## src/rtl/reveal_mem_arbiter.sv

```systemverilog
// Reveal memory write-port arbiter: new-game clear sweep, first-click opener, flood-fill (A) and player click (B).
// Latency: one cycle from an accepted write to mem_addr/mem_in/mem_wren; a clear occupies 256 consecutive write cycles.
// Backpressure: A/B hold req until gnt (combinational); the opener cannot stall, so any opener write during a clear is dropped and flagged.
//
// Ports:
//   clk, rst                       clock, synchronous active-low reset
//   clear_req / clear_busy / clear_done   clear sweep control and progress
//   sw_wren, sw_addr, sw_in        opener write (no grant)
//   a_req, a_addr, a_in, a_gnt     flood-fill write request/grant
//   b_req, b_addr, b_in, b_gnt     player click write request/grant
//   drop_err                       sticky flag: opener write lost during clear
//   mem_addr, mem_in, mem_wren     registered reveal RAM write port
module reveal_mem_arbiter #(
    parameter int ADDR_W = 8
) (
    input  logic              clk,
    input  logic              rst,
    input  logic              clear_req,
    output logic              clear_busy,
    output logic              clear_done,
    input  logic              sw_wren,
    input  logic [ADDR_W-1:0] sw_addr,
    input  logic              sw_in,
    input  logic              a_req,
    input  logic [ADDR_W-1:0] a_addr,
    input  logic              a_in,
    output logic              a_gnt,
    input  logic              b_req,
    input  logic [ADDR_W-1:0] b_addr,
    input  logic              b_in,
    output logic              b_gnt,
    output logic              drop_err,
    output logic [ADDR_W-1:0] mem_addr,
    output logic              mem_in,
    output logic              mem_wren
);

    typedef enum logic {
        ST_IDLE  = 1'b0,
        ST_CLEAR = 1'b1
    } state_t;

    localparam logic [ADDR_W-1:0] CNT_LAST = '1;

    state_t            state_q, state_d;
    logic [ADDR_W-1:0] cnt_q, cnt_d;
    // 0: A wins the next A/B tie, 1: B wins it
    logic              rr_q, rr_d;
    logic [ADDR_W-1:0] mem_addr_q, mem_addr_d;
    logic              mem_in_q, mem_in_d;
    logic              mem_wren_q, mem_wren_d;
    logic              clear_busy_q, clear_busy_d;
    logic              clear_done_q, clear_done_d;
    logic              drop_err_q, drop_err_d;

    always_comb begin
        state_d      = state_q;
        cnt_d        = cnt_q;
        rr_d         = rr_q;
        mem_addr_d   = mem_addr_q;
        mem_in_d     = mem_in_q;
        mem_wren_d   = 1'b0;
        clear_done_d = 1'b0;
        drop_err_d   = drop_err_q;
        a_gnt        = 1'b0;
        b_gnt        = 1'b0;

        unique case (state_q)
            ST_IDLE: begin
                if (clear_req) begin
                    // The port is handed to the sweep immediately; nothing else
                    // is written this cycle, so a concurrent opener write is lost.
                    state_d = ST_CLEAR;
                    cnt_d   = '0;
                    if (sw_wren) begin
                        drop_err_d = 1'b1;
                    end
                end else if (sw_wren) begin
                    mem_wren_d = 1'b1;
                    mem_addr_d = sw_addr;
                    mem_in_d   = sw_in;
                end else if (a_req && (!b_req || !rr_q)) begin
                    a_gnt      = 1'b1;
                    mem_wren_d = 1'b1;
                    mem_addr_d = a_addr;
                    mem_in_d   = a_in;
                    rr_d       = 1'b1;
                end else if (b_req) begin
                    b_gnt      = 1'b1;
                    mem_wren_d = 1'b1;
                    mem_addr_d = b_addr;
                    mem_in_d   = b_in;
                    rr_d       = 1'b0;
                end
            end
            ST_CLEAR: begin
                mem_wren_d = 1'b1;
                mem_addr_d = cnt_q;
                mem_in_d   = 1'b0;
                // Wraps to zero on the final write, leaving the counter ready
                // for the next sweep.
                cnt_d      = cnt_q + 1'b1;
                if (sw_wren) begin
                    drop_err_d = 1'b1;
                end
                if (cnt_q == CNT_LAST) begin
                    state_d      = ST_IDLE;
                    clear_done_d = 1'b1;
                end
            end
            default: begin
                state_d = ST_IDLE;
            end
        endcase

        clear_busy_d = (state_d == ST_CLEAR);
    end

    always_ff @(posedge clk) begin
        if (!rst) begin
            state_q      <= ST_IDLE;
            cnt_q        <= '0;
            rr_q         <= 1'b0;
            mem_addr_q   <= '0;
            mem_in_q     <= 1'b0;
            mem_wren_q   <= 1'b0;
            clear_busy_q <= 1'b0;
            clear_done_q <= 1'b0;
            drop_err_q   <= 1'b0;
        end else begin
            state_q      <= state_d;
            cnt_q        <= cnt_d;
            rr_q         <= rr_d;
            mem_addr_q   <= mem_addr_d;
            mem_in_q     <= mem_in_d;
            mem_wren_q   <= mem_wren_d;
            clear_busy_q <= clear_busy_d;
            clear_done_q <= clear_done_d;
            drop_err_q   <= drop_err_d;
        end
    end

    assign mem_addr   = mem_addr_q;
    assign mem_in     = mem_in_q;
    assign mem_wren   = mem_wren_q;
    assign clear_busy = clear_busy_q;
    assign clear_done = clear_done_q;
    assign drop_err   = drop_err_q;

endmodule
```

## config.mk

```make
export PLATFORM = asap7
export DESIGN_NAME = reveal_mem_arbiter
export DESIGN_NICKNAME = d
export VERILOG_FILES = /design/src/rtl/reveal_mem_arbiter.sv
export SDC_FILE = /design/constraint.sdc
export NUM_CORES = 1
export LEC_CHECK = 0
export ABC_AREA = 1
export BUFFER_PORTS_ARGS = -buffer_cell BUFx3_ASAP7_75t_R
export CAP_MARGIN = 20
export CELL_PAD_IN_SITES_DETAIL_PLACEMENT = 0
export CELL_PAD_IN_SITES_GLOBAL_PLACEMENT = 1
export CORE_ASPECT_RATIO = 0.8
export CORE_MARGIN = 1.2
export CORE_UTILIZATION = 41
export CORNER = BC
export CTS_BUF_LIST = BUFx8_ASAP7_75t_R
export CTS_CLUSTER_DIAMETER = 20
export DETAILED_ROUTE_END_ITERATION = 7
export HOLD_SLACK_MARGIN = 12.0
export PLACE_DENSITY_LB_ADDON = 0.1
export SLEW_MARGIN = 40
export SYNTH_ARGS = -nofsm -noshare
export SYNTH_HDL_FRONTEND = slang
export SYNTH_SLANG_ARGS = --single-unit
```

## constraint.sdc

```tcl
# times in ps, capacitances in fF
create_clock -name clk -period 215 [get_ports clk]
set_clock_uncertainty 15 [all_clocks]
set_input_delay 10.75 -clock clk [delete_from_list [all_inputs] [get_ports clk]]
set_output_delay 10.75 -clock clk [all_outputs]
set_load 0.5 [all_outputs]
```

## asap7_excerpts/config.mk

```make
# Some lines of asap7/config.mk
# A value set with ?= is a default, which the design's own settings replace.
export DONT_USE_CELLS          = *x1p*_ASAP7* *xp*_ASAP7*
export DONT_USE_CELLS          += SDF* ICG*
export IO_PLACER_H             ?= M4
export IO_PLACER_V             ?= M5
export PLACE_DENSITY ?= 0.60
export MIN_ROUTING_LAYER       ?= M2
export MIN_CLK_ROUTING_LAYER   ?= M4
export MAX_ROUTING_LAYER       ?= M7
```

## asap7_excerpts/tech.lef

```lef
# Some lines of asap7/lef/asap7_tech_1x_201209.lef
LAYER M1
  TYPE ROUTING ;
  DIRECTION VERTICAL ;
  PITCH 0.036 ;
  WIDTH 0.018 ;
END M1
LAYER M2
  TYPE ROUTING ;
  DIRECTION HORIZONTAL ;
  WIDTH 0.018 ;
  PITCH 0.045 0.036 ;
END M2
LAYER M3
  TYPE ROUTING ;
  DIRECTION VERTICAL ;
  PITCH 0.036 ;
  WIDTH 0.018 ;
END M3
LAYER M4
  TYPE ROUTING ;
  DIRECTION HORIZONTAL ;
  PITCH 0.048 ;
  WIDTH 0.024 ;
END M4
LAYER M5
  TYPE ROUTING ;
  DIRECTION VERTICAL ;
  PITCH 0.048 ;
  WIDTH 0.024 ;
END M5
LAYER M6
  TYPE ROUTING ;
  DIRECTION HORIZONTAL ;
  PITCH 0.064 ;
  WIDTH 0.032 ;
END M6
LAYER M7
  TYPE ROUTING ;
  DIRECTION VERTICAL ;
  PITCH 0.064 ;
  WIDTH 0.032 ;
  TYPE ROUTING ;
  DIRECTION VERTICAL ;
END M7
# Some lines of asap7/lef/asap7sc7p5t_28_R_1x_220121a.lef
SITE asap7sc7p5t
  CLASS CORE ;
  SIZE 0.054 BY 0.270 ;
END asap7sc7p5t
```

## asap7_excerpts/setRC.tcl

```tcl
# Some lines of asap7/setRC.tcl
# Resistance in kohm and capacitance in fF, per um of wire. Final timing uses extracted values instead.
set_layer_rc -layer M2 -resistance 4.62311E-02 -capacitance 1.84542E-01
set_layer_rc -layer M3 -resistance 3.63251E-02 -capacitance 1.53955E-01
set_layer_rc -layer M4 -resistance 2.03083E-02 -capacitance 1.89434E-01
set_layer_rc -layer M5 -resistance 1.93005E-02 -capacitance 1.71593E-01
set_layer_rc -layer M6 -resistance 1.18619E-02 -capacitance 1.76146E-01
set_layer_rc -layer M7 -resistance 1.25311E-02 -capacitance 1.47030E-01
set_wire_rc -signal -resistance 3.23151E-02 -capacitance 1.73323E-01
set_wire_rc -clock -resistance 5.13971E-02 -capacitance 1.44549E-01
```

## asap7_excerpts/cells.lib

```liberty
/* An excerpt, not the whole library; the values are those that the flow read. It holds, for a
   selection of cell families, the type with the most instances after synthesis of the first run.
   Some cells of the worst setup path after synthesis of the first run are included. Delay tables
   are given for some arcs of that path. All files have the units and conditions of the first. Other
   cells, attributes and tables are omitted. */
/* asap7/lib/NLDM/asap7sc7p5t_AO_RVT_FF_nldm_211120.lib.gz */
library (asap7sc7p5t_AO_RVT_FF_nldm_211120) {
  delay_model : table_lookup;
  capacitive_load_unit (1,ff);
  leakage_power_unit : "1pW";
  time_unit : "1ps";
  voltage_unit : "1V";
  nom_temperature : 0;
  nom_voltage : 0.77;
  operating_conditions (PVT_0P77V_0C) {
    process : 1;
    temperature : 0;
    voltage : 0.77;
  }
  lu_table_template (delay_template_7x7_x1) {
    variable_1 : input_net_transition;
    variable_2 : total_output_net_capacitance;
  }
  cell (AO21x1_ASAP7_75t_R) {
    area : 0.08748;
    pin (Y) {
      direction : output;
      function : "(A1 * A2) + (B)";
      max_capacitance : 46.08;
      timing () {
        related_pin : "A1";
        timing_sense : positive_unate;
        timing_type : combinational;
        cell_rise (delay_template_7x7_x1) {
          index_1 ("5, 10, 20, 40, 80, 160, 320");
          index_2 ("0.72, 1.44, 2.88, 5.76, 11.52, 23.04, 46.08");
          values ( \
            "12.3055, 14.5756, 18.6417, 26.3407, 41.4758, 71.6442, 131.91", \
            "13.1817, 15.4555, 19.5162, 27.1924, 42.3259, 72.4991, 132.773", \
            "14.6324, 16.9478, 21.0517, 28.7675, 43.9163, 74.0792, 134.357", \
            "16.6418, 18.9863, 23.1403, 30.9362, 46.1613, 76.3499, 136.627", \
            "19.4189, 21.8306, 26.0481, 33.8641, 49.1102, 79.3977, 139.703", \
            "22.4473, 25.0522, 29.416, 37.2563, 52.5083, 82.8766, 143.398", \
            "24.9463, 27.905, 32.6417, 40.7703, 56.2426, 86.6612, 147.136" \
          );
        }
      }
    }
    pin (A1) {
      direction : input;
      capacitance : 0.620008;
    }
    pin (A2) {
      direction : input;
      capacitance : 0.634173;
    }
    pin (B) {
      direction : input;
      capacitance : 0.634463;
    }
  }
  cell (AOI21x1_ASAP7_75t_R) {
    area : 0.11664;
    leakage_power () {
      value : 80.7926;
    }
    pin (Y) {
      direction : output;
      function : "(!A1 * !B) + (!A2 * !B)";
      max_capacitance : 23.04;
    }
    pin (A1) {
      direction : input;
      capacitance : 1.23979;
    }
    pin (A2) {
      direction : input;
      capacitance : 1.08977;
    }
    pin (B) {
      direction : input;
      capacitance : 1.24162;
    }
  }
}
/* asap7/lib/NLDM/asap7sc7p5t_INVBUF_RVT_FF_nldm_220122.lib.gz */
library (asap7sc7p5t_INVBUF_RVT_FF_nldm_211120) {
  lu_table_template (delay_template_7x7_x1) {
    variable_1 : input_net_transition;
    variable_2 : total_output_net_capacitance;
  }
  cell (BUFx12f_ASAP7_75t_R) {
    area : 0.26244;
    pin (Y) {
      direction : output;
      function : "A";
      max_capacitance : 368.64;
      timing () {
        related_pin : "A";
        timing_sense : positive_unate;
        timing_type : combinational;
        cell_rise (delay_template_7x7_x1) {
          index_1 ("5, 10, 20, 40, 80, 160, 320");
          index_2 ("5.76, 11.52, 23.04, 46.08, 92.16, 184.32, 368.64");
          values ( \
            "11.7695, 13.6289, 16.8438, 22.693, 33.9706, 56.3319, 100.961", \
            "13.2901, 15.1454, 18.3575, 24.2125, 35.4957, 57.8589, 102.44", \
            "15.7783, 17.655, 20.8807, 26.7487, 38.0435, 60.4112, 105.031", \
            "19.1883, 21.0962, 24.3763, 30.2871, 41.639, 64.019, 108.627", \
            "23.5832, 25.5927, 28.9187, 34.8112, 46.1412, 68.6625, 113.301", \
            "29.0419, 31.2327, 34.75, 40.7354, 52.1633, 74.497, 118.995", \
            "35.1259, 37.5945, 41.4923, 47.8605, 59.261, 81.5759, 126.105" \
          );
        }
      }
    }
    pin (A) {
      direction : input;
      capacitance : 2.60175;
    }
  }
  cell (INVx1_ASAP7_75t_R) {
    area : 0.04374;
    leakage_power () {
      value : 32.6162;
    }
    pin (Y) {
      direction : output;
      function : "!A";
      max_capacitance : 46.08;
    }
    pin (A) {
      direction : input;
      capacitance : 0.683716;
    }
  }
}
/* asap7/lib/NLDM/asap7sc7p5t_SIMPLE_RVT_FF_nldm_211120.lib.gz */
library (asap7sc7p5t_SIMPLE_RVT_FF_nldm_250407) {
  cell (NAND2x1_ASAP7_75t_R) {
    area : 0.08748;
    cell_leakage_power : 73.0228;
    leakage_power () {
      value : 73.0228;
    }
    pin (Y) {
      direction : output;
      function : "(!A) + (!B)";
      max_capacitance : 46.08;
    }
    pin (A) {
      direction : input;
      capacitance : 1.07898;
    }
    pin (B) {
      direction : input;
      capacitance : 1.08055;
    }
  }
  cell (NOR2x1_ASAP7_75t_R) {
    area : 0.08748;
    cell_leakage_power : 45.8729;
    leakage_power () {
      value : 45.8729;
    }
    pin (Y) {
      direction : output;
      function : "(!A * !B)";
      max_capacitance : 46.08;
    }
    pin (A) {
      direction : input;
      capacitance : 1.08944;
    }
    pin (B) {
      direction : input;
      capacitance : 1.10419;
    }
  }
}
/* asap7/lib/NLDM/asap7sc7p5t_SEQ_RVT_FF_nldm_220123.lib */
library (asap7sc7p5t_SEQ_RVT_FF_nldm_220123) {
  cell (DFFHQNx1_ASAP7_75t_R) {
    area : 0.2916;
    leakage_power () {
      value : 150.698;
    }
    pin (QN) {
      direction : output;
      function : "IQN";
      max_capacitance : 46.08;
    }
    pin (CLK) {
      direction : input;
      capacitance : 0.52201;
    }
    pin (D) {
      direction : input;
      capacitance : 0.62135;
    }
    ff (IQN,IQNN) {
      clocked_on : "CLK";
      next_state : "!D";
    }
  }
}
```

# Yosys cells after proc, flatten, opt, wreduce, memory -nomap -nowiden
# Index checks and enable logic that the tools add are counted.
[word_totals]
regBits = 22
latchBits = 0
mem_bits_rw = 0
rom_bits = 0
in_bits = 33
output_inout_bits = 15
word_cells = 58
n_memories = 0
[classes]
n_addsub = 1
n_mul = 0
div = 0
order_cmp = 0
n_eq_ne = 4
shift = 0
n_mux = 34
bitwise = 3
n_reduce_logical = 8
[op_table]
columns = ["operator", "n"]
rows = [
  ["$mux W8", 5],
  ["$pmux W8 S2", 2],
  ["$mux W1", 23],
  ["$add A8 B1 Y8 const B", 1],
  ["$eq A8 B8 Y1 const B", 1],
  ["$pmux W1 S2", 4],
  ["$ne A2 B2 Y1 const B", 2],
  ["$ne A4 B4 Y1 const B", 1],
  ["$reduce_and A2 Y1", 2],
  ["$reduce_and A4 Y1", 1],
  ["$not A1 Y1", 3],
  ["$logic_not A1 Y1", 2],
  ["$reduce_bool A2 Y1", 1],
  ["$logic_and A1 B1 Y1", 1],
  ["$logic_or A1 B1 Y1", 1],
]

# Longest topological paths before layout
# Gate-level depths: netlist of the first run.
[logic_depth]
ltp_word = 7
depth_mapped = 8
mapped_depth_nobuf = 6

# Least setup slack after synthesis of the first run
# OpenSTA, ideal clock, no wires.
[synth_path]
path_kind = "flip-flop to flip-flop"
start = "register clear_busy (netlist name)"
end = "register mem_addr_q[2], in the netlist mem_addr[2]"
setup_time_ps = 14.9
arrival_time_ps = 142.2
required_time_ps = 185.1
path_slack_ps = 42.8
path_stages_with_launch = 9
n_path_buf = 3
synth_period_minus_slack_ps = 172.2
cell_sequence = "DFFHQNx1 BUFx6f INVx5 NOR2x2 AO21x1 BUFx6f BUFx12f AOI211x1 AOI21x1"
[synth_lines]
columns = ["item", "line_no", "rtl"]
rows = [
  ["end signal, assigned", "134", "mem_addr_q <= mem_addr_d;"],
  ["end, declared", "49", "logic [ADDR_W-1:0] mem_addr_q, mem_addr_d;"],
]

# Use of the excerpt's cells after synthesis of the first run
[synth_cell_usage]
columns = ["cell_type", "n", "total_area_um2"]
rows = [
  ["INVx1", 27, 1.181],
  ["NOR2x1", 24, 2.100],
  ["DFFHQNx1", 22, 6.415],
  ["AOI21x1", 14, 1.633],
  ["NAND2x1", 14, 1.225],
  ["AO21x1", 12, 1.050],
  ["BUFx12f", 1, 0.262],
  ["other types (15)", 56, 6.371],
  ["all cells", 170, 20.237],
]

# Slew, load and delay along the worst setup path after synthesis of the first run
# OpenSTA, ideal clock, no wires.
[synth_launch]
path_kind = "flip-flop to flip-flop"
launch_clock_arrival_ps = 0.0
[synth_path_arcs]
columns = ["cell_type", "pins", "edge_in_out", "in_slew_ps", "fanout", "output_load_fF", "cell_delay_ps"]
rows = [
  ["DFFHQNx1", "CLK -> QN", "rise -> rise", 0.0, 1, 1.33, 35.1],
  ["BUFx6f", "A -> Y", "rise -> rise", 16.7, 8, 10.21, 18.4],
  ["INVx5", "A -> Y", "rise -> fall", 13.8, 2, 3.55, 6.3],
  ["NOR2x2", "B -> Y", "fall -> rise", 7.2, 9, 7.47, 14.8],
  ["AO21x1", "A1 -> Y", "rise -> rise", 25.8, 1, 1.33, 17.2],
  ["BUFx6f", "A -> Y", "rise -> rise", 11.6, 9, 8.05, 16.0],
  ["BUFx12f", "A -> Y", "rise -> rise", 11.5, 10, 10.54, 15.2],
  ["AOI211x1", "B -> Y", "rise -> fall", 9.9, 1, 1.09, 9.0],
  ["AOI21x1", "A2 -> Y", "fall -> rise", 21.0, 1, 0.62, 10.4],
]
[synth_path_end]
arrival_time_ps = 142.2
required_time_ps = 185.1
path_slack_ps = 42.8

==> results of run 1 <==
[final cells by class]
| class | count | area [µm²] |
|---|---|---|
| inverters | 28 | 1.283 |
| flip-flops and latches | 22 | 6.430 |
| clock inverters | 1 | 0.07290 |
| multi-input cells | 112 | 11.53 |
| repair buffers | 126 | 9.914 |
| clock buffers | 3 | 0.5249 |
| well taps | 44 | 1.283 |
| fillers | 268 | 15.15 |
[power groups by stage]
stage / combinational, W / sequential, W / clock, W
floorplan: 0.0000776 / 0.000175 / 0
global placement: 0.000107 / 0.000177 / 0
detailed placement: 0.000108 / 0.000177 / 0
CTS: 0.000144 / 0.000172 / 0.000121
global route: 0.000151 / 0.000173 / 0.000126
finish: 0.000144 / 0.000172 / 0.000120
[sequential cells by signal (all words and copies together) (netlist names)]
name / flops
clear_busy: 1
mem_wren: 1
cnt_q: 8
mem_addr: 8
rr_q: 1
drop_err: 1
clear_done: 1
mem_in: 1
[cell families (layout without fill, tap and decap cells)]
| kind of cell | after synthesis | in the layout | share of synthesized area [%] |
|---|---|---|---|
| buffers and inverters | 36 | 158 | 11.31 |
| AND/OR/NAND/NOR | 55 | 55 | 24.93 |
| flip-flops | 22 | 22 | 31.70 |
| AO/OA/AOI/OAI | 57 | 57 | 32.06 |
[critical path, cell delays in order, from the launching register on]
cell and delay, ps:
DFFHQNx2 53, INVx5 16, NOR2x2 19, AO21x1 21
BUFx3 26, AO21x1 24, AOI21x1 9, BUFx2 14
[synthesized netlist by cell type, types with 4 or more instances]
cell type | number | share of area (%)
AND2x2 | 6 | 2.6
AND3x1 | 6 | 2.6
AO21x1 | 12 | 5.2
AO22x1 | 5 | 3.2
AOI211x1 | 4 | 3.5
AOI21x1 | 14 | 8.1
DFFHQNx1 | 22 | 32
INVx1 | 27 | 5.8
NAND2x1 | 14 | 6.1
NOR2x1 | 24 | 10
OA21x2 | 8 | 4.0
OAI21x1 | 13 | 7.5
[worst paths after layout]
check	cells past startpoint	from	slack (ps)	end
max	7	clear_busy	6	mem_addr[6]
min	6	sw_addr[1]	12	mem_addr[1]
max reg2reg	7	clear_busy	6	mem_addr[6]
min reg2reg	2	cnt_q[0]	34	cnt_q[0]
[through the flow]
step | setup WS, ps | power [W] | utilization [%]
2_1_floorplan | 42.82 | 0.0002529 | -
3_3_place_gp | 17.71 | 0.0002836 | 53.88
3_5_place_dp | 14.73 | 0.0002846 | 53.88
4_1_cts | 5.555 | 0.0004371 | 67.17
5_1_grt | 0.4969 | 0.0004501 | 67.20
6_report | 5.935 | 0.0004363 | 67.20
[layer usage]
layer  routed length [µm]  GRT usage, %
M5                     29         2.849
M3                    222         13.49
M2                    176         13.74
M7                      0             0
M6                      0             0
M4                     32         2.671
[timing repair]
action / in CTS / in global routing
resized for setup: 0 / 1
setup buffers: 0 / 0
endpoints found under the setup margin: 0 / 8
hold buffers: 76 / 0
endpoints found under the hold margin: 21 / 0
==> flow_summary.json, run 1 <==
{
  "layout.nets": 326,
  "setup_viol": 0,
  "worstMarginPinSlew_ps": 90.57,
  "critPathLaunchType": "register",
  "end_kind": "register",
  "grt_pass1_vias": 1903,
  "avgSynthCellArea_um2": 0.1190,
  "syn_inst": 170,
  "path_max_fanout": 18,
  "clock_latency_ps": 35,
  "yosysWarnings": 1,
  "seqPwrFrac_pct": 39.5,
  "worstSetupPathType": "register to register",
  "p_sw_share_pct": 28.00,
  "track_usage_pct": 6.736,
  "fmaxAchievable_mhz": 4783,
  "routedWlPerCell_um": 1.372,
  "ys.flop_type": "DFFHQNx1",
  "boundaryPins": 48,
  "vias": 1812,
  "ys_types": 22,
  "globalplace.congestion": 0.5313,
  "leakage_nw": 18.56,
  "p_comb_share_pct": 33.0,
  "ys_seq_area_share_pct": 31.70,
  "final_cell_area_um2": 31.04,
  "dieHeight_um": 8.683,
  "ir_drop_v": 0.006813,
  "powerDensity_nw_per_um2": 14060,
  "viasPerCell": 5.393,
  "outcome": "complete, no violations",
  "syn_area_um2": 20.24,
  "rsz0062_at_grt": "false",
  "switchingPower_w": 0.0001222,
  "required_ps": 228,
  "place_inst": 256,
  "post_dp_cell_area_um2": 24.89,
  "fin_crit_sh_pct": 97.24,
  "async_reset_ff_share_pct": 0,
  "layout_commonest_cell": "BUFx2",
  "syn_to_final_growth_pct": 53.39,
  "die_x_um": 10.25,
  "relSlewSlack_pct": 71.70,
  "layout-drive-gt1-share_pct": 52.05,
  "initial_core_util_pct": 43.81,
  "drv_slew": 0,
  "layout.cells.non_filler": 336,
  "cp.arrival_ps": 222,
  "ant_nets": 0,
  "hold_violations": 0,
  "synth_nets": 203,
  "io_buffers": 47,
  "num_rows": 22,
  "p_int_w": 0.0003141,
  "max-clock-path-buffers": 2,
  "drv_cap": 0,
  "cts_buffers": 3,
  "grt_max_degree": 19,
  "first_pass_iters": 3,
  "clock-sinks": 22,
  "final_cell_mix": "76 x BUFx2, 50 x BUFx3, 27 x INVx1, 24 x NOR2x1, 21 x DFFHQNx1",
  "drc": 0,
  "tns_ps": 0,
  "fin_hold_ws_ps": 12.34,
  "grt_pass1_wl_um": 788,
  "grt-ovfl-total": 0,
  "clock-root-buffer": "BUFx8",
  "clkPwrFrac_pct": 27.5,
  "core_um2": 46.19,
  "hpwl_um": 347.1,
  "worstHoldPathType": "input port to register",
  "wirelength_um": 461,
  "path_clk_slew_ps": 13,
  "htree_levels": 1,
  "period_needed_ps": 209.1,
  "first_iter_violations": 11,
  "n_antenna_cell": 0,
  "synth_seq_cells": 22,
  "dieArea_um2": 89.04,
  "cts_tree": "built"
}
Power figures use the tool's default switching activity.
==> inputs of run 2 (changes only) <==
--- a/config.mk
+++ b/config.mk
@@ -10,7 +10,6 @@
 export CAP_MARGIN = 20
 export CELL_PAD_IN_SITES_DETAIL_PLACEMENT = 0
 export CELL_PAD_IN_SITES_GLOBAL_PLACEMENT = 1
-export CORE_ASPECT_RATIO = 0.8
 export CORE_MARGIN = 1.2
 export CORE_UTILIZATION = 41
 export CORNER = BC
@@ -18,7 +17,7 @@
 export CTS_CLUSTER_DIAMETER = 20
 export DETAILED_ROUTE_END_ITERATION = 7
 export HOLD_SLACK_MARGIN = 12.0
-export PLACE_DENSITY_LB_ADDON = 0.1
+export PLACE_DENSITY = 0.83
 export SLEW_MARGIN = 40
 export SYNTH_ARGS = -nofsm -noshare
 export SYNTH_HDL_FRONTEND = slang
==> flow_summary.json, run 2 (same netlist as run 1, synthesis figures left out) <==
{
  "hpwl_um": 352.6,
  "cp.arrival_ps": 216,
  "worstSetupPathType": "register to register",
  "worstHoldPathType": "input port to register",
  "critPathLaunchType": "register",
  "outcome": "complete, no violations",
  "r2r_slack_ps": 11,
  "max-clock-path-buffers": 2,
  "ant_nets": 0,
  "globalplace.congestion": 0.5351,
  "final_util_pct": 66.05,
  "initial_core_util_pct": 43.04,
  "wl_m3_um": 240,
  "core_um2": 47.02,
  "ir_drop_v": 0.003643,
  "p_int_w": 0.0003316,
  "period_needed_ps": 204.2,
  "syn_to_final_growth_pct": 53.46,
  "boundaryPins": 48,
  "clkPwrFrac_pct": 29.7,
  "required_ps": 227,
  "cp-startpoint": "clear_busy",
  "layout.cells.non_filler": 338,
  "end_kind": "register",
  "wl_m2_um": 174,
  "track_usage_pct": 6.885,
  "hold_violations": 0,
  "path_cells": "BUFx3, AND2x6, AO21x1, BUFx3, AO21x1, AOI21x1, BUFx2",
  "fmaxAchievable_mhz": 4897,
  "grt_pass1_wl_um": 798,
  "layout-drive-gt1-share_pct": 51.39,
  "wirelength_um": 479,
  "powerDensity_nw_per_um2": 14440,
  "r2r-end": "mem_addr[5]",
  "endpoint": "mem_addr[5]",
  "vias": 1802,
  "crit_path_max_incr_delay_ps": 51,
  "final_cell_mix": "70 x BUFx2, 52 x BUFx3, 27 x INVx1, 24 x NOR2x1, 21 x DFFHQNx1",
  "dieHeight_um": 9.425,
  "drv_slew": 0,
  "first_pass_iters": 3,
  "regToRegStartpoint": "clear_busy",
  "setup_viol": 0,
  "viasPerCell": 5.331,
  "drc": 0,
  "p_comb_share_pct": 31.8,
  "relSlewSlack_pct": 72.53,
  "clock_latency_ps": 34,
  "io_buffers": 47,
  "p_sw_share_pct": 26.03,
  "fin_crit_sh_pct": 94.98,
  "crit_slowest_cell": "DFFHQNx2",
  "layout_commonest_cell": "BUFx2",
  "worstMarginPinSlew_ps": 87.92,
  "layout.nets": 322,
  "cts_buffers": 3,
  "first_iter_violations": 14,
  "tns_ps": 0,
  "htree_levels": 1,
  "grt-ovfl-total": 0,
  "switchingPower_w": 0.0001167,
  "path_max_fanout": 18,
  "dr_wl_m4_um": 28,
  "clock-sinks": 22,
  "rsz0062_at_grt": "false",
  "die_x_um": 9.425,
  "n_antenna_cell": 0,
  "seqPwrFrac_pct": 38.5,
  "r2r_cells": 7,
  "num_rows": 25,
  "grt_pass1_vias": 1909,
  "power_w": 0.0004483,
  "cts_tree": "built",
  "place_inst": 262,
  "routedWlPerCell_um": 1.417,
  "path_clk_slew_ps": 12,
  "drv_cap": 0,
  "leakage_nw": 18.54,
  "grt_max_degree": 19,
  "dieArea_um2": 88.83,
  "clock-root-buffer": "BUFx8"
}
==> run 2: cell count changes in the layout (fill, tap and decap cells not counted) <==
cell,delta
BUFx2,-6
BUFx3,+2
BUFx8,+1
INVx3,-1
==> run 2: worst min-delay path by stage <==
stage,cells after the start,to,slack (ps),start
finish,6,mem_addr[7],12,b_addr[7]
global route,6,mem_addr[5],14,sw_addr[5]
CTS,6,mem_addr[7],12,b_addr[7]
detailed placement,3,mem_addr[5],13,a_addr[5]
global placement,3,mem_addr[4],12,a_addr[4]
floorplan,2,mem_addr[1],-0.5,b_addr[1]
==> run 2: layout make-up <==
type                            count  area [µm²]
Clock buffer                        4      0.6998
Fill cell                         256       15.97
Inverter                           28       1.283
Multi-Input combinational cell    112       11.53
Sequential cell                    22       6.430
Tap cell                           50       1.458
Timing Repair Buffer              122       9.652
==> run 2: routing by layer <==
| metal | up-vias | share of wire, % | track usage (%) |
|---|---|---|---|
| M7 | - | 0 | 0 |
| M6 | 0 | 0 | 0 |
| M5 | 0 | 7.5 | 2.987 |
| M4 | 31 | 5.8 | 1.991 |
| M3 | 70 | 50 | 14.90 |
| M2 | 919 | 36 | 13.26 |
| M1 | 782 | - | - |
==> run 2: what timing repair did <==
action	4_1_cts	5_1_grt
resized for setup	0	1
hold buffers	70	0
setup endpoints to repair	0	7
hold endpoints to repair	21	0
setup buffers	0	2
==> run 2: power by group through the flow <==
stage / clock network (W) / registers (W) / logic [W]
4_1_cts: 0.000135 / 0.000173 / 0.000141
3_5_place_dp: 0 / 0.000177 / 0.000107
5_1_grt: 0.000139 / 0.000173 / 0.000150
3_3_place_gp: 0 / 0.000177 / 0.000106
2_1_floorplan: 0 / 0.000175 / 0.0000776
6_report: 0.000133 / 0.000173 / 0.000143
==> run 2: metrics by stage <==
step                instance area, µm²  worst slack, ps  hold slack [ps]
detailed placement               25.06            11.61            12.98
global route                     31.06            3.339            13.55
CTS                              30.87            2.801            12.02
floorplan                        20.24            42.82          -0.4761
global placement                 25.06            14.76            12.36
finish                           31.06            10.79            12.38
==> run 2: worst max-delay path, delay by kind of cell (launching register included) <==
family                 cells  cell delay [ps]
DFF                        1               51
AOI/OAI and AO/OA          3               50
buffers and inverters      3               59
and+or+nand+nor            1               19
==> inputs of run 3 (changes only) <==
--- a/config.mk
+++ b/config.mk
@@ -5,19 +5,18 @@
 export SDC_FILE = /design/constraint.sdc
 export NUM_CORES = 1
 export LEC_CHECK = 0
-export ABC_AREA = 1
 export BUFFER_PORTS_ARGS = -buffer_cell BUFx3_ASAP7_75t_R
 export CAP_MARGIN = 20
 export CELL_PAD_IN_SITES_DETAIL_PLACEMENT = 0
 export CELL_PAD_IN_SITES_GLOBAL_PLACEMENT = 1
 export CORE_MARGIN = 1.2
-export CORE_UTILIZATION = 41
+export CORE_UTILIZATION = 40
 export CORNER = BC
 export CTS_BUF_LIST = BUFx8_ASAP7_75t_R
 export CTS_CLUSTER_DIAMETER = 20
 export DETAILED_ROUTE_END_ITERATION = 7
 export HOLD_SLACK_MARGIN = 12.0
-export PLACE_DENSITY = 0.83
+export PLACE_DENSITY = 0.82
 export SLEW_MARGIN = 40
 export SYNTH_ARGS = -nofsm -noshare
 export SYNTH_HDL_FRONTEND = slang
==> flow_summary.json, run 3 <==
{
  "boundaryPins": 48,
  "drv_cap": 0,
  "cp.arrival_ps": 223,
  "worstSetupPathType": "register to register",
  "synth_nets": 199,
  "clock-root-buffer": "BUFx8",
  "synth_top_area_share_pct": 32.64,
  "period_needed_ps": 206.8,
  "required_ps": 231,
  "ys_types": 31,
  "syn_to_final_growth_pct": 42.21,
  "hold_violations": 0,
  "ys.flop_type": "DFFHQNx1",
  "grt-ovfl-total": 0,
  "n_antenna_cell": 0,
  "dr_wl_m4_um": 42,
  "highest_layer": "M5",
  "crit_top_cell": "BUFx2",
  "layout.nets": 284,
  "routedWlPerCell_um": 1.592,
  "path_clk_slew_ps": 12,
  "dieHeight_um": 9.409,
  "yosysWarnings": 1,
  "ir_drop_v": 0.003646,
  "synth-simple-area-share_pct": 34.27,
  "max-clock-path-buffers": 2,
  "tns_ps": 0,
  "clock_latency_ps": 34,
  "wl_m3_um": 220,
  "cts_tree": "built",
  "grt_max_degree": 17,
  "wirelength_um": 476,
  "cts_buffers": 3,
  "setup_viol": 0,
  "yosysMostFrequentCell": "INVx1",
  "globalplace.congestion": 0.5157,
  "post_dp_cell_area_um2": 24.49,
  "leakage_nw": 17.93,
  "layout_commonest_cell": "BUFx3",
  "synth-xor-area-share_pct": 1.706,
  "grt_pass1_wl_um": 780,
  "dieArea_um2": 88.53,
  "synth_top_area_cell": "DFFHQNx1",
  "place_ws_ps": 20.34,
  "layout-drive-gt1-share_pct": 51.00,
  "critPathLaunchType": "register",
  "final_cell_mix": "50 x BUFx3, 40 x BUFx2, 24 x INVx1, 24 x AND3x1, 22 x DFFHQNx1",
  "cts_setup_buffers": 0,
  "drv_slew": 0,
  "ys_seq_area_share_pct": 32.64,
  "first_iter_violations": 51,
  "grt_pass1_vias": 1823,
  "drc": 0,
  "worstHoldPathType": "input port to register",
  "fin_ws_ps": 8.239,
  "crit_path_max_incr_delay_ps": 58,
  "relSlewSlack_pct": 81.76,
  "num_rows": 25,
  "final_cell_area_um2": 27.95,
  "avgSynthCellArea_um2": 0.1184,
  "crit_slowest_cell": "DFFHQNx1",
  "synth_top_cells_by_count": "25 x INVx1, 24 x AND3x1, 22 x DFFHQNx1",
  "hpwl_um": 354.4,
  "synth_area_leaders": "DFFHQNx1 33%, AND3x1 11%, INVx1 5.6%",
  "initial_core_util_pct": 41.80,
  "die_x_um": 9.409,
  "powerDensity_nw_per_um2": 14230,
  "fmaxAchievable_mhz": 4837,
  "htree_levels": 1,
  "io_buffers": 47,
  "track_usage_pct": 6.835,
  "vias": 1796,
  "ant_nets": 0,
  "path_max_fanout": 13,
  "fin_crit_sh_pct": 96.17,
  "place_inst": 256,
  "end_kind": "register",
  "fin_hold_ws_ps": 12.96,
  "worstMarginPinSlew_ps": 58.36,
  "synth_seq_cells": 22,
  "viasPerCell": 6.007,
  "async_reset_ff_share_pct": 0,
  "first_pass_iters": 2,
  "wl_m2_um": 178,
  "syn_area_um2": 19.65,
  "clock-sinks": 22,
  "layout.cells.non_filler": 299,
  "synth_compound_area_share_pct": 20.47,
  "rsz0062_at_grt": "false",
  "synthAdderAreaFrac_pct": 0,
  "syn_inst": 166,
  "synth_comb_area_leader": "simple AND/OR/NAND/NOR gates",
  "outcome": "complete, no violations",
  "path_cells": "INVx2, AND2x2, NOR2x1, OA211x2, BUFx2, OR2x2, BUFx2",
  "core_um2": 47.02
}
run 3: final cells by class:
class | instances | area [µm²]
inverters | 26 | 1.166
flip-flops and latches | 22 | 6.415
clock buffers | 3 | 0.5249
repair buffers | 90 | 7.290
well taps | 50 | 1.458
fillers | 258 | 19.07
multi-input cells | 108 | 11.10
run 3: metrics by stage:
stage | total power (W) | utilization, %
floorplan | 0.0002381 | -
global placement | 0.0002696 | 52.09
detailed placement | 0.0002700 | 52.09
CTS | 0.0003983 | 59.44
global route | 0.0004072 | 59.44
finish | 0.0003976 | 59.44
run 3: worst max-delay path, delay by kind of cell (launching register included):
| family | cells | cell delay, ps |
|---|---|---|
| DFF | 1 | 58 |
| and+or+nand+nor | 3 | 44 |
| AOI/OAI and AO/OA | 1 | 29 |
| buffers and inverters | 3 | 54 |
run 3: kinds of logic after synthesis:
group                     after synthesis
AOI/OAI and AO/OA                      35
buffers and inverters                  36
and+or+nand+nor                        71
DFF                                    22
xor gates and xnor gates                2
run 3: power by group:
part / switching [W] / internal (W) / total (W)
Clock: 0.0000497 / 0.0000636 / 0.000113
Sequential: 0.00000690 / 0.000165 / 0.000172
Combinational: 0.0000447 / 0.0000675 / 0.000112
Total: 0.000101 / 0.000296 / 0.000398
run 3: timing repair:
item                                    4_1_cts  5_1_grt
endpoints found under the hold margin        22        0
hold buffers                                 40        0
gates resized for setup                       1        0
endpoints found under the setup margin        1        0
run 3: per-layer routing:
metal	track usage [%]	up-vias
M4	1.898	28
M2	14.15	926
M5	3.565	0
M7	0	-
M6	0	0
M1	-	732
M3	13.59	110
run 3: final timing paths:
check             start          end  slack [ps]  cells after the start
max          clear_busy  mem_addr[0]           8                      7
min           clear_req     cnt_q[2]          13                      5
max reg2reg  clear_busy  mem_addr[0]           8                      7
min reg2reg    drop_err     drop_err          42                      3
